**src/rtl/dma_chan_addr_datapath.sv**
```systemverilog
// Multi-channel DMA address/count datapath: byte-serial register programming over DB
// in program mode, per-transfer address/count stepping with terminal count in active mode.
module dma_chan_addr_datapath #(
   parameter int NUM_CH = 4,
   parameter int ADDR_W = 16,
   parameter int DATA_W = 8
) (
   input  logic              CLK,
   input  logic              RESET,
   input  logic              CS_N,
   input  logic              IOW_N,
   input  logic              IOR_N,
   input  logic [3:0]        ADDR_L,
   input  logic [DATA_W-1:0] DB_IN,
   output logic [DATA_W-1:0] DB_OUT,
   output logic              DB_OE,
   input  logic              HLDA,
   input  logic [1:0]        ACT_CH,
   input  logic              XFER,
   input  logic [NUM_CH-1:0] MODE_DEC,
   input  logic [NUM_CH-1:0] MODE_AUTO,
   output logic [ADDR_W-1:0] ADDR_OUT,
   output logic              TC,
   output logic              BP_OUT
);

   localparam int BYTES = ADDR_W / 8;
   localparam int PW    = (BYTES > 1) ? $clog2(BYTES) : 1;
   localparam logic [PW-1:0] LAST_PTR = PW'(BYTES - 1);

   // Register file is always four slots deep; slots at or above NUM_CH are never written.
   logic [ADDR_W-1:0] r_baseAddr [4];
   logic [ADDR_W-1:0] r_curAddr  [4];
   logic [ADDR_W-1:0] r_baseCnt  [4];
   logic [ADDR_W-1:0] r_curCnt   [4];

   logic [PW-1:0]     r_ptr;
   logic              r_iowPrev;
   logic              r_iorPrev;
   logic              r_tc;
   logic [DATA_W-1:0] r_dbOut;
   logic              r_dbOe;

   logic              w_progMode;
   logic              w_wrAcc;
   logic              w_rdAcc;
   logic              w_isSlot;
   logic [1:0]        w_slotCh;
   logic              w_slotValid;
   logic              w_actValid;
   logic              w_xferValid;
   logic [PW-1:0]     w_ptrNext;
   logic [ADDR_W-1:0] w_rdReg;
   logic [7:0]        w_rdByte;
   logic [3:0]        w_dec4;
   logic [3:0]        w_auto4;
   logic [ADDR_W-1:0] w_curA;
   logic [ADDR_W-1:0] w_curC;
   logic [ADDR_W-1:0] w_stepAddr;

   assign w_progMode  = !CS_N && !HLDA;
   assign w_wrAcc     = w_progMode && !IOW_N && r_iowPrev;
   assign w_rdAcc     = w_progMode && !IOR_N && r_iorPrev && !w_wrAcc;
   assign w_isSlot    = !ADDR_L[3];
   assign w_slotCh    = ADDR_L[2:1];
   assign w_slotValid = w_isSlot && ({1'b0, w_slotCh} < 3'(NUM_CH));
   assign w_actValid  = HLDA && ({1'b0, ACT_CH} < 3'(NUM_CH));
   assign w_xferValid = w_actValid && XFER;
   assign w_ptrNext   = (r_ptr == LAST_PTR) ? '0 : r_ptr + PW'(1);

   assign w_curA      = r_curAddr[ACT_CH];
   assign w_curC      = r_curCnt[ACT_CH];
   assign w_stepAddr  = w_dec4[ACT_CH] ? w_curA - ADDR_W'(1) : w_curA + ADDR_W'(1);

   always_comb begin
      w_dec4               = '0;
      w_auto4              = '0;
      w_dec4[NUM_CH-1:0]   = MODE_DEC;
      w_auto4[NUM_CH-1:0]  = MODE_AUTO;
   end

   always_comb begin
      w_rdByte = '0;
      w_rdReg  = ADDR_L[0] ? r_curCnt[w_slotCh] : r_curAddr[w_slotCh];
      for (int b = 0; b < BYTES; b++) begin
         if (r_ptr == PW'(b)) w_rdByte = w_rdReg[b*8 +: 8];
      end
      if (!w_slotValid) w_rdByte = '0;
   end

   // Programming and transfer stepping never coincide: program mode requires HLDA low.
   always_ff @(posedge CLK or posedge RESET) begin
      if (RESET) begin
         for (int i = 0; i < 4; i++) begin
            r_baseAddr[i] <= '0;
            r_curAddr[i]  <= '0;
            r_baseCnt[i]  <= '0;
            r_curCnt[i]   <= '0;
         end
         r_ptr <= '0;
         r_tc  <= 1'b0;
      end else begin
         r_tc <= 1'b0;
         if (w_wrAcc) begin
            if (ADDR_L == 4'hD) begin
               for (int i = 0; i < 4; i++) begin
                  r_baseAddr[i] <= '0;
                  r_curAddr[i]  <= '0;
                  r_baseCnt[i]  <= '0;
                  r_curCnt[i]   <= '0;
               end
               r_ptr <= '0;
            end else if (ADDR_L == 4'hC) begin
               r_ptr <= '0;
            end else if (w_isSlot) begin
               if (w_slotValid) begin
                  for (int b = 0; b < BYTES; b++) begin
                     if (r_ptr == PW'(b)) begin
                        if (ADDR_L[0]) begin
                           r_baseCnt[w_slotCh][b*8 +: 8] <= DB_IN[7:0];
                           r_curCnt[w_slotCh][b*8 +: 8]  <= DB_IN[7:0];
                        end else begin
                           r_baseAddr[w_slotCh][b*8 +: 8] <= DB_IN[7:0];
                           r_curAddr[w_slotCh][b*8 +: 8]  <= DB_IN[7:0];
                        end
                     end
                  end
               end
               r_ptr <= w_ptrNext;
            end
         end else if (w_rdAcc && w_isSlot) begin
            r_ptr <= w_ptrNext;
         end

         // A zero count before the transfer is terminal; decrementing it wraps to all ones.
         if (w_xferValid) begin
            r_tc <= (w_curC == '0);
            if ((w_curC == '0) && w_auto4[ACT_CH]) begin
               r_curAddr[ACT_CH] <= r_baseAddr[ACT_CH];
               r_curCnt[ACT_CH]  <= r_baseCnt[ACT_CH];
            end else begin
               r_curAddr[ACT_CH] <= w_stepAddr;
               r_curCnt[ACT_CH]  <= w_curC - ADDR_W'(1);
            end
         end
      end
   end

   always_ff @(posedge CLK or posedge RESET) begin
      if (RESET) begin
         r_iowPrev <= 1'b1;
         r_iorPrev <= 1'b1;
         r_dbOut   <= '0;
         r_dbOe    <= 1'b0;
      end else begin
         r_iowPrev <= IOW_N;
         r_iorPrev <= IOR_N;
         r_dbOe    <= w_progMode && !IOR_N;
         if (w_rdAcc) begin
            r_dbOut <= DATA_W'(w_rdByte);
         end else if (IOR_N) begin
            r_dbOut <= '0;
         end
      end
   end

   assign ADDR_OUT = w_actValid ? r_curAddr[ACT_CH] : '0;
   assign TC       = r_tc;
   assign BP_OUT   = (r_ptr != '0);
   assign DB_OUT   = r_dbOut;
   assign DB_OE    = r_dbOe;

endmodule

```
**config.mk**
```make
export PLATFORM = asap7
export DESIGN_NAME = dma_chan_addr_datapath
export DESIGN_NICKNAME = d
export VERILOG_FILES = /design/src/rtl/dma_chan_addr_datapath.sv
export SDC_FILE = /design/constraint.sdc
export NUM_CORES = 1
export LEC_CHECK = 0
export ABC_AREA = 1
export BUFFER_PORTS_ARGS = -buffer_cell BUFx3_ASAP7_75t_R
export CAP_MARGIN = 20
export CORE_UTILIZATION = 35
export CORNER = TC
export DETAILED_ROUTE_END_ITERATION = 12
export HOLD_SLACK_MARGIN = 6.0
export PLACE_DENSITY = 0.58
export SLEW_MARGIN = 20
export SYNTH_ARGS = -nofsm -noshare
export SYNTH_HDL_FRONTEND = slang
export SYNTH_SLANG_ARGS = --single-unit
```
**constraint.sdc**
```tcl
# times in ps, capacitances in fF
create_clock -name CLK -period 3130 [get_ports CLK]
set_input_delay 939 -clock CLK [delete_from_list [all_inputs] [get_ports CLK]]
set_output_delay 939 -clock CLK [all_outputs]
set_load 2 [all_outputs]
```
; ---- After elaboration in Yosys (flattened, before gate mapping)
; Cells that the tools add are included.
[classes]
n_addsub = 4
magnitude_cmp = 5
n_eq_ne = 5
n_mux = 104
n_bitwise = 2
reduce_logical = 22
[ops]
columns = cell, n
row1 = 2-to-1 mux 64 bit, 50
row2 = bitwise mux 64 bit, 12
row3 = 2-to-1 mux 16 bit, 17
row4 = binary-select mux 16 bit (select 2 bit), 6
row5 = demux 16 bit (select 2 bit), 3
row6 = 2-to-1 mux 8 bit, 5
row7 = "subtractor 16 x 1 -> 16 bit, second input constant", 2
row8 = "adder 16 x 1 -> 16 bit, second input constant", 1
row9 = zero test 16 bit, 1
row10 = logical AND 1 bit, 11
row11 = 2-to-1 mux 1 bit, 9
row12 = "== test 4 bit, second input constant", 2
row13 = ">= comparator 3 bit, second input constant", 2
row14 = zero test 1 bit, 6
row15 = "less-than comparator 3 x 1 -> 1 bit, second input constant", 2
row16 = NOT 2 -> 3 bit, 2
row17 = binary-select mux 1 bit (select 2 bit), 2
row18 = "inequality test 4 x 2 -> 1 bit, second input constant", 1
row19 = nonzero test 2 bit, 2
row20 = "less-than comparator 2 x 3 -> 1 bit, second input constant", 1
row21 = AND reduction 3 bit, 1
row22 = "inequality test 2 x 1 -> 1 bit, second input constant", 1
row23 = "inequality test 2 bit, second input constant", 1
row24 = AND reduction 2 bit, 1
row25 = "adder 1 bit, second input constant", 1
[word_totals]
ff_bits = 269
output_inout_bits = 27
elab_cells = 164

; ---- Longest topological paths before layout
; Gate-level depths: netlist (run 1).
[depth]
ltp_word = 22
mapped_depth = 17
ltp_nobuf = 14

; ---- Worst setup path before layout (run 1)
; No wires, ideal clock.
[synth_timing]
kind = input-to-output
startpoint = input ACT_CH[0]
endpoint = output ADDR_OUT[15]
arrival_time_ps = 1134.7
required_ps = 2191.0
slack_ps = 1056.3
cell_stages = 8
cell_sequence = BUFx6f > INVx6 > NOR2x2 > BUFx4f > BUFx3 > AO22x1 > AO221x1 > AND2x2
[synth_via]
elab_chain_len = 5
[synth_lines]
columns = element, line
row1 = "start, declared", 18  ; input logic [1:0] ACT_CH,
row2 = NOT 2 -> 3 bit (not written as such), 167  ; assign ADDR_OUT = w_actValid ? r_curAddr[ACT_CH] : '0;
row3 = binary-select mux 16 bit (select 2 bit), 167
row4 = 2-to-1 mux 16 bit (not written as such) (2 in series), 167
row5 = 2-to-1 mux 16 bit, 167
row6 = "end, declared", 22  ; output logic [ADDR_W-1:0] ADDR_OUT,
; No other way between the ends. The select of a mux whose other input is x is not followed.

; ---- Worst setup path after layout (run 1)
; Ends and elaborated chain as after synthesis.

==> results of run 1 <==
-- power by group through the flow --
stage          Sequential (mW)  Combinational (mW)  Clock (mW)
6_report                 0.145               0.177      0.0827
4_1_cts                  0.144               0.174      0.0828
3_5_place_dp             0.146               0.174           0
5_1_grt                  0.146               0.184      0.0857
2_1_floorplan            0.141               0.149           0
3_3_place_gp             0.146               0.173           0
-- layout make-up --
cell class	instances	share of cell area, %
Clock buffer	25	2.06
Inverter	288	4.09
Timing Repair Buffer	79	2.53
Tie cell	269	3.76
Multi-Input combinational cell	1529	52.3
Sequential cell	269	32.6
Clock inverter	5	0.214
Tap cell	266	2.48
-- metal layers --
| metal | part of all wire [%] | global-route usage [%] | routed length (um) | up-vias |
|---|---|---|---|---|
| M7 | 0 | 0 | 0 | - |
| M1 | - | - | - | 7855 |
| M4 | 15 | 4.71 | 1420 | 140 |
| M3 | 47 | 23.2 | 4510 | 2130 |
| M6 | 0.073 | 0.0664 | 7 | 0 |
| M5 | 1.3 | 1.24 | 128 | 6 |
| M2 | 37 | 29.5 | 3590 | 13600 |
-- cells in the mapped netlist (2+ instances only) --
| cell type | instances | area, um^2 |
|---|---|---|
| AOI22x1 | 45 | 6.56 |
| AND4x1 | 17 | 1.74 |
| AO32x1 | 32 | 3.73 |
| AO21x1 | 104 | 9.10 |
| DFFASRHQNx1 | 269 | 102 |
| NAND2x1 | 189 | 16.5 |
| AO21x2 | 2 | 0.204 |
| OA21x2 | 113 | 11.5 |
| BUFx12f | 3 | 0.787 |
| NAND2x2 | 5 | 0.729 |
| INVx1 | 283 | 12.4 |
| NOR2x2 | 9 | 1.31 |
| AOI21x1 | 109 | 12.7 |
| BUFx3 | 15 | 1.31 |
| OR3x1 | 104 | 9.10 |
| NAND3x1 | 9 | 1.44 |
| OAI21x1 | 248 | 28.9 |
| AO221x1 | 42 | 6.12 |
| AND3x1 | 59 | 5.16 |
| NOR3x1 | 4 | 0.642 |
| BUFx6f | 4 | 0.583 |
| BUFx4f | 4 | 0.467 |
| AO22x1 | 51 | 6.69 |
| AO22x2 | 2 | 0.292 |
| INVx2 | 3 | 0.175 |
| AND2x2 | 62 | 5.42 |
| OA211x2 | 24 | 2.80 |
| OR4x1 | 33 | 3.37 |
| NOR2x1 | 177 | 15.5 |
| OA22x2 | 22 | 3.21 |
| XNOR2x2 | 4 | 0.642 |
| OAI22x1 | 22 | 3.21 |
| BUFx2 | 112 | 8.16 |
| XOR2x2 | 35 | 5.61 |
-- registers in the layout, indices dropped and copies added, names as in the netlist --
signal,count
TC,1
r_iowPrev,1
r_curCnt,64
r_curAddr,64
BP_OUT,1
DB_OE,1
r_baseAddr,64
r_iorPrev,1
r_baseCnt,64
DB_OUT,8
-- worst max path at each step --
stage          slack [ps]      endpoint       from  cells past startpoint
6_report              835  ADDR_OUT[15]  ACT_CH[0]                      7
5_1_grt               834  ADDR_OUT[15]  ACT_CH[0]                      7
4_1_cts               855  ADDR_OUT[15]  ACT_CH[0]                      7
3_5_place_dp          853  ADDR_OUT[15]  ACT_CH[0]                      7
3_3_place_gp          863  ADDR_OUT[15]  ACT_CH[0]                      7
2_1_floorplan        1056  ADDR_OUT[15]  ACT_CH[0]                      8
-- metrics by stage --
step / power (mW) / hold slack (ps) / setup WS (ps)
global route: 0.415 / 57.0 / 834
global placement: 0.319 / 55.3 / 863
finish: 0.404 / 55.6 / 835
floorplan: 0.291 / 53.8 / 1056
CTS: 0.401 / 55.3 / 855
detailed placement: 0.320 / 55.8 / 853
-- critical path: stages --
cell,delay (ps)
BUFx3,46
BUFx3,73
NOR2x2,116
AO22x1,50
AO221x1,38
AND2x2,24
BUFx3,19
-- cell families (layout without fill, tap and decap cells) --
family | count (synthesis) | count (layout) | share of synthesized area (%)
AO/OA/AOI/OAI | 818 | 818 | 33.0
XOR/XNOR | 39 | 39 | 2.16
adder cells (fa/ha/maj) | 1 | 1 | 0.0705
buffers and inverters | 427 | 397 | 8.34
flip-flops | 269 | 269 | 35.2
other | 1 | 269 | 0.0151
AND/OR/NAND/NOR | 671 | 671 | 21.3
-- cell usage in the layout (no fill, tap or decap), drive strengths merged --
cell | synthesis | layout
AO32 | 32 | 32
TIEHI | 1 | 269
BUF | 139 | 104
XOR2 | 35 | 35
OAI21 | 248 | 248
OA21 | 113 | 113
AOI22 | 45 | 45
AND2 | 62 | 62
AND3 | 60 | 60
AO221 | 42 | 42
OA211 | 24 | 24
OR3 | 104 | 104
AND4 | 17 | 17
NAND2 | 194 | 194
OA22 | 22 | 22
DFFASRHQN | 269 | 269
AO22 | 53 | 53
AOI21 | 109 | 109
NAND3 | 10 | 10
OR4 | 33 | 33
INV | 288 | 292
XNOR2 | 4 | 4
AOI211 | 1 | 1
AO21 | 106 | 106
AOI221 | 1 | 1
FA | 1 | 1
CKINVDC | 0 | 1
OAI22 | 22 | 22
NOR2 | 186 | 186
NOR3 | 5 | 5
==> out/metrics.yaml, run 1 <==
max_cap_violations: 0
cts-root-buf: "BUFx8"
cp-end-kind: "output pin"
instances_no_fill: 2730
worst_pin_slew_ps: 238
cellPowerDensity_nw_per_um2: 1290
p_clk_share_pct: 20.4
nNetsFinal: 2484
ctsResizeCount: 0
fin_skew_ps: 9.97
arrival_ps: 1356
r2r_cells: 12
relSlewSlack_pct: 25.8
worstPathRequired_ps: 2191
core_area_um2: 822
ant_nets: 0
setup_viol: 0
synthesis.area_um2: 290
clk_pin_slew_worst_paths_ps: 16
fmax_ghz: 0.436
area_growth_pct: 7.98
n_fill_cell: 4004
share_seq_of_total_power_pct: 35.8
ys_seq_elements: 269
hold_viol: 0
p_switching_mw: 0.171
cts_setup_buffers: 0
synth.yosys.seq_area_share_pct: 35.2
cts_buffers: 18
synth-main-ff-cell: "DFFASRHQNx1"
track_usage_pct: 12.0
p_int_mw: 0.233
rsz0062_at_grt: "false"
die_x_um: 30.8
overflow: 0
place_congestion: 0.636
min_from: "r_baseCnt[45]"
switching_share_pct: 42.4
synth_area_per_cell_um2: 0.130
maxSlewViolCount: 0
cts_tree: "done"
io_buffers: 55
hold_path.class: "flop to flop"
period_needed_ps: 2295
final_util_pct: 38.0
grt_pass1_vias: 19800
wirelength_um: 9660
dp_hpwl_um: 6950
grt_pass1_wl_um: 13600
initial_utilization_pct: 35.2
ff2ff_setup_slack_ps: 2477
final.setup.tns_ps: 0
routed_via_density: 8.71
rows: 106
insertion_delay_ps: 91
seq_area_um2: 102
drtIter0Drc: 706
clock_path_buffers: 3
worst-path-max-fanout: 37
finalCritPeriodShare_pct: 73.3
avgRoutedWirePerCell_um: 3.54
reg2reg_to: "r_curAddr[34]"
dpl-instance-area_um2: 305
synth_cell_types: 44
ioPinCount: 56
pwr-share-comb_pct: 43.7
hold_path_end: "r_baseCnt[45]"
antenna_cells: 0
fin_area_um2: 313
first_pass_iters: 6
num_vias: 23800
leakage_nw: 218
dp_cells: 2697
drcViolationCount: 0
multi_input_comb_area_um2: 164
fp.dieH_um: 30.8
peakVddDrop_v: 0.000378
syn_inst: 2226
critPathKind: "input port to output pin"
reg2reg_from: "BP_OUT"
holdBufCountCts: 0
dieArea_um2: 947
htreeDepth: 1
final_layout_size_suffix_gt1_share_pct: 16.1
start_kind: "input port"
hold_depth: 1
cts.sink_count: 269
yosys_warnings: 1
synthArstFlopShare_pct: 100
status: "finished clean"
grt_max_degree: 131
No activity file was read; power rests on OpenSTA's default activity.
==> run 2, diff against run 1 <==
--- a/config.mk
+++ b/config.mk
@@ -12,7 +12,7 @@
 export CORNER = TC
 export DETAILED_ROUTE_END_ITERATION = 12
 export HOLD_SLACK_MARGIN = 6.0
-export PLACE_DENSITY = 0.58
+export PLACE_DENSITY = 0.6
 export SLEW_MARGIN = 20
 export SYNTH_ARGS = -nofsm -noshare
 export SYNTH_HDL_FRONTEND = slang
==> constraint.sdc (replaced) <==
# times in ps, capacitances in fF
create_clock -name CLK -period 2060 [get_ports CLK]
set_input_delay 618 -clock CLK [delete_from_list [all_inputs] [get_ports CLK]]
set_output_delay 618 -clock CLK [all_outputs]
set_load 2 [all_outputs]
==> out/metrics.yaml, run 2 (synthesized netlist as in run 1, its figures left out) <==
rows: 106
mostFrequentLayoutCell: "INVx1"
holdBufCountCts: 0
p_switching_mw: 0.258
cts_buffers: 17
wirelength_m2_um: 3400
routed_via_density: 8.77
first_pass_iters: 4
reg2reg_to: "r_curAddr[34]"
maxSlewViolCount: 0
track_usage_pct: 11.7
wirelength_um: 9430
avgRoutedWirePerCell_um: 3.45
drtIter0Drc: 755
io_buffers: 55
worstPathRequired_ps: 1442
fp.dieH_um: 30.8
reg2reg_from: "BP_OUT"
ff2ff_setup_slack_ps: 1404
final.setup.tns_ps: 0
ctsResizeCount: 0
final_cell_mix: "INVx1 (281), DFFASRHQNx1 (269), TIEHIx1 (269), OAI21x1 (248), NAND2x1 (189)"
num_vias: 23900
dp_hpwl_um: 6810
r2r_cells: 12
crit_family: "simple AND/OR/NAND/NOR gates"
cts_setup_buffers: 0
finalCritPeriodShare_pct: 79.7
leakage_nw: 217
setup_viol: 0
cts-root-buf: "BUFx8"
switching_share_pct: 42.9
overflow: 0
grt_pass1_wl_um: 13300
min_from: "r_baseCnt[53]"
die_x_um: 30.8
htreeDepth: 1
wl_m4_um: 1470
critPathKind: "input port to output pin"
grt_pass1_vias: 19800
n_fill_cell: 3965
m3_length_um: 4390
hold_viol: 0
final_layout_size_suffix_gt1_share_pct: 16.1
relSlewSlack_pct: 18.0
ioPinCount: 56
max_cap_violations: 0
fmax_ghz: 0.609
status: "finished clean"
rsz0062_at_grt: "false"
core_area_um2: 822
worst-path-max-fanout: 46
drcViolationCount: 0
start_kind: "input port"
critPathSlowestCell: "NOR2x2"
hold_depth: 1
insertion_delay_ps: 89
ant_nets: 0
grt_max_degree: 89
crit_path_cell_trace: "BUFx3 > INVx6 > NOR2x2 > AOI22x1 > NAND2x1 > AND2x2 > BUFx3"
period_needed_ps: 1642
worst_pin_slew_ps: 263
cts_tree: "done"
peakVddDrop_v: 0.000692
clock_path_buffers: 3
dieArea_um2: 947
cpPeakStageDelay_ps: 103
cts.sink_count: 269
total_power_mw: 0.601
nNetsFinal: 2486
hold_path_end: "r_baseCnt[53]"
p_clk_share_pct: 19.0
pwr-share-comb_pct: 44.5
clk_pin_slew_worst_paths_ps: 15
arrival_ps: 1024
hold_path.class: "flop to flop"
cp-end-kind: "output pin"
area_growth_pct: 7.63
share_seq_of_total_power_pct: 36.6
cellPowerDensity_nw_per_um2: 1930
p_int_mw: 0.343
fin_skew_ps: 9.85
crit_top_cell: "BUFx3"
antenna_cells: 0
place_congestion: 0.640
worst-path-buf-inv: 3
initial_utilization_pct: 35.2
[run 2: worst max-delay path by stage]
stage / slack, ps / start / endpoint / depth (start not counted)
final: 418 / ACT_CH[0] / ADDR_OUT[3] / 7
after detailed placement: 444 / ACT_CH[0] / ADDR_OUT[15] / 7
after floorplan: 420 / RESET / r_iorPrev / 1
after CTS: 444 / ACT_CH[0] / ADDR_OUT[15] / 7
after global placement: 450 / ACT_CH[0] / ADDR_OUT[15] / 7
after global routing: 431 / ACT_CH[0] / ADDR_OUT[4] / 7
[run 2: layer usage]
metal  up-vias  share of wire, %  GRT usage [%]
M3        2316                47           22.7
M4         161                16           4.36
M2       13600                36           28.7
M6           0             0.032              0
M7           -                 0              0
M5           6               1.6           1.51
M1        7856                 -              -
[run 2: cell type report]
type / instances / area, um^2 / area share, %
Tap cell: 266 / 7.76 / 2.49
Clock buffer: 19 / 5.29 / 1.70
Timing Repair Buffer: 82 / 8.11 / 2.60
Sequential cell: 269 / 102 / 32.7
Inverter: 288 / 12.8 / 4.10
Multi-Input combinational cell: 1529 / 164 / 52.4
Clock inverter: 7 / 0.612 / 0.196
Tie cell: 269 / 11.8 / 3.77
[run 2: metrics by stage]
step	cell area [um^2]	util (%)	instances	setup slack [ps]	hold WS (ps)
after floorplan	301	-	2494	420	53.8
final	312	37.9	2729	418	54.9
after CTS	311	37.8	2726	444	55.6
after global placement	305	37.1	2700	450	55.3
after global routing	312	37.9	2729	431	56.4
after detailed placement	305	37.1	2700	444	56.1
[run 2: power groups by stage]
stage / registers [mW] / clock network, mW / logic (mW)
2_1_floorplan: 0.215 / 0 / 0.227
3_3_place_gp: 0.221 / 0 / 0.261
3_5_place_dp: 0.222 / 0 / 0.263
4_1_cts: 0.219 / 0.114 / 0.264
5_1_grt: 0.221 / 0.119 / 0.277
6_report: 0.220 / 0.114 / 0.268
==> run 3, diff against run 2 <==
==> constraint.sdc (replaced) <==
# times in ps, capacitances in fF
create_clock -name CLK -period 1460 [get_ports CLK]
set_input_delay 438 -clock CLK [delete_from_list [all_inputs] [get_ports CLK]]
set_output_delay 438 -clock CLK [all_outputs]
set_load 2 [all_outputs]
==> out/metrics.yaml, run 3 (synthesized netlist as in run 1, its figures left out) <==
p_int_mw: 0.490
finalCritPeriodShare_pct: 87.3
rsz0062_at_grt: "false"
crit_top_cell: "BUFx3"
dieArea_um2: 947
num_vias: 23700
worst-path-max-fanout: 46
switching_share_pct: 42.5
hold_slack_ps: 55.3
cts_tree: "done"
critPathKind: "input port to output pin"
routed_via_density: 8.69
rows: 106
holdBufCountCts: 0
worstPathRequired_ps: 1022
fp.dieH_um: 30.8
leakage_nw: 219
pwr-share-comb_pct: 44.3
cpPeakStageDelay_ps: 94
wirelength_um: 9510
maxSlewViolCount: 0
hold_viol: 0
status: "finished clean"
htreeDepth: 1
ioPinCount: 56
core_area_um2: 822
grt_pass1_wl_um: 13400
ant_nets: 0
final_cell_mix: "INVx1 (281), DFFASRHQNx1 (269), TIEHIx1 (269), OAI21x1 (248), NAND2x1 (189)"
share_seq_of_total_power_pct: 36.2
dpl-instance-area_um2: 305
initial_utilization_pct: 35.2
fmax_ghz: 0.785
grt_max_degree: 100
arrival_ps: 836
place_congestion: 0.633
track_usage_pct: 11.9
cellPowerDensity_nw_per_um2: 2730
p_switching_mw: 0.363
cts-root-buf: "BUFx8"
avgRoutedWirePerCell_um: 3.48
final.setup.tns_ps: 0
period_needed_ps: 1274
critPathSlowestCell: "NOR2x2"
peakVddDrop_v: 0.000970
die_x_um: 30.8
grt_pass1_vias: 19900
io_buffers: 55
ctsResizeCount: 0
overflow: 0
cts_buffers: 17
area_growth_pct: 7.92
cts.sink_count: 269
antenna_cells: 0
cp-end-kind: "output pin"
insertion_delay_ps: 89
total_power_mw: 0.853
first_pass_iters: 4
crit_path_cell_trace: "BUFx3 > INVx6 > NOR2x2 > AO22x1 > AO221x1 > AND2x2 > BUFx3"
max_cap_violations: 0
dp_hpwl_um: 6730
clock_path_buffers: 3
clk_pin_slew_worst_paths_ps: 16
fin_skew_ps: 8.48
setup_viol: 0
drtIter0Drc: 637
hold_path.class: "flop to flop"
mostFrequentLayoutCell: "INVx1"
worst_pin_slew_ps: 243
reg2reg_from: "BP_OUT"
cts_setup_buffers: 0
nNetsFinal: 2485
start_kind: "input port"
fin_area_um2: 313
min_from: "r_baseAddr[52]"
p_clk_share_pct: 19.6
crit_start: "ACT_CH[0]"
final_layout_size_suffix_gt1_share_pct: 16.1
drcViolationCount: 0
relSlewSlack_pct: 24.1
run 3: changes by cell type in the layout (fill, tap and decap cells not counted):
cell	previous run	this run
BUFx6f	2	4
BUFx24	1	2
INVx8	0	1
BUFx8	3	5
BUFx2	1	3
INVx5	2	0
INVx6	1	3
INVx3	3	1
BUFx3	77	73
INVx4	4	3
run 3: worst paths after layout:
check,endpoint,slack (ps),cells after the start
max reg2reg,r_baseAddr[14],841,11
min,r_baseAddr[52],55,1
max,ADDR_OUT[15],186,7
min reg2reg,r_baseAddr[52],55,1
min in group asynchronous,r_curAddr[15],356,2
max in group asynchronous,r_baseAddr[19],837,5
run 3: area by class of cell:
class	instances	area, um^2
clock buffers	23	5.79
clock inverters	5	0.496
fillers	3992	510
inverters	288	12.9
multi-input cells	1529	164
flip-flops and latches	269	102
well taps	266	7.76
tie cells	269	11.8
repair buffers	81	8.49
run 3: metrics by stage:
| step | utilization, % | cells | setup slack, ps |
|---|---|---|---|
| floorplan | - | 2494 | 388 |
| global placement | 37.0 | 2696 | 213 |
| global route | 38.0 | 2730 | 187 |
| finish | 38.0 | 2730 | 186 |
| CTS | 37.8 | 2724 | 205 |
| detailed placement | 37.0 | 2696 | 205 |
run 3: routing by layer:
metal	wire, um	vias to the layer above	track usage (%)	share of wire, %
M1	-	7856	-	-
M2	3360	13400	28.1	35
M3	4400	2212	22.8	46
M4	1550	195	5.44	16
M5	193	13	1.76	2.0
M6	11	0	0	0.12
M7	0	-	0	0
run 3: power by group through the flow:
stage | clock network (mW) | logic (mW) | registers, mW
after detailed placement | 0 | 0.371 | 0.312
after CTS | 0.167 | 0.372 | 0.307
after global placement | 0 | 0.368 | 0.311
after floorplan | 0 | 0.320 | 0.302
final | 0.167 | 0.378 | 0.309
after global routing | 0.173 | 0.393 | 0.311
run 3: critical path: cells and delay by family:
kind / cells / cell delay, ps
buf+inv: 3 / 139
simple gates: 2 / 117
compound gates: 2 / 91
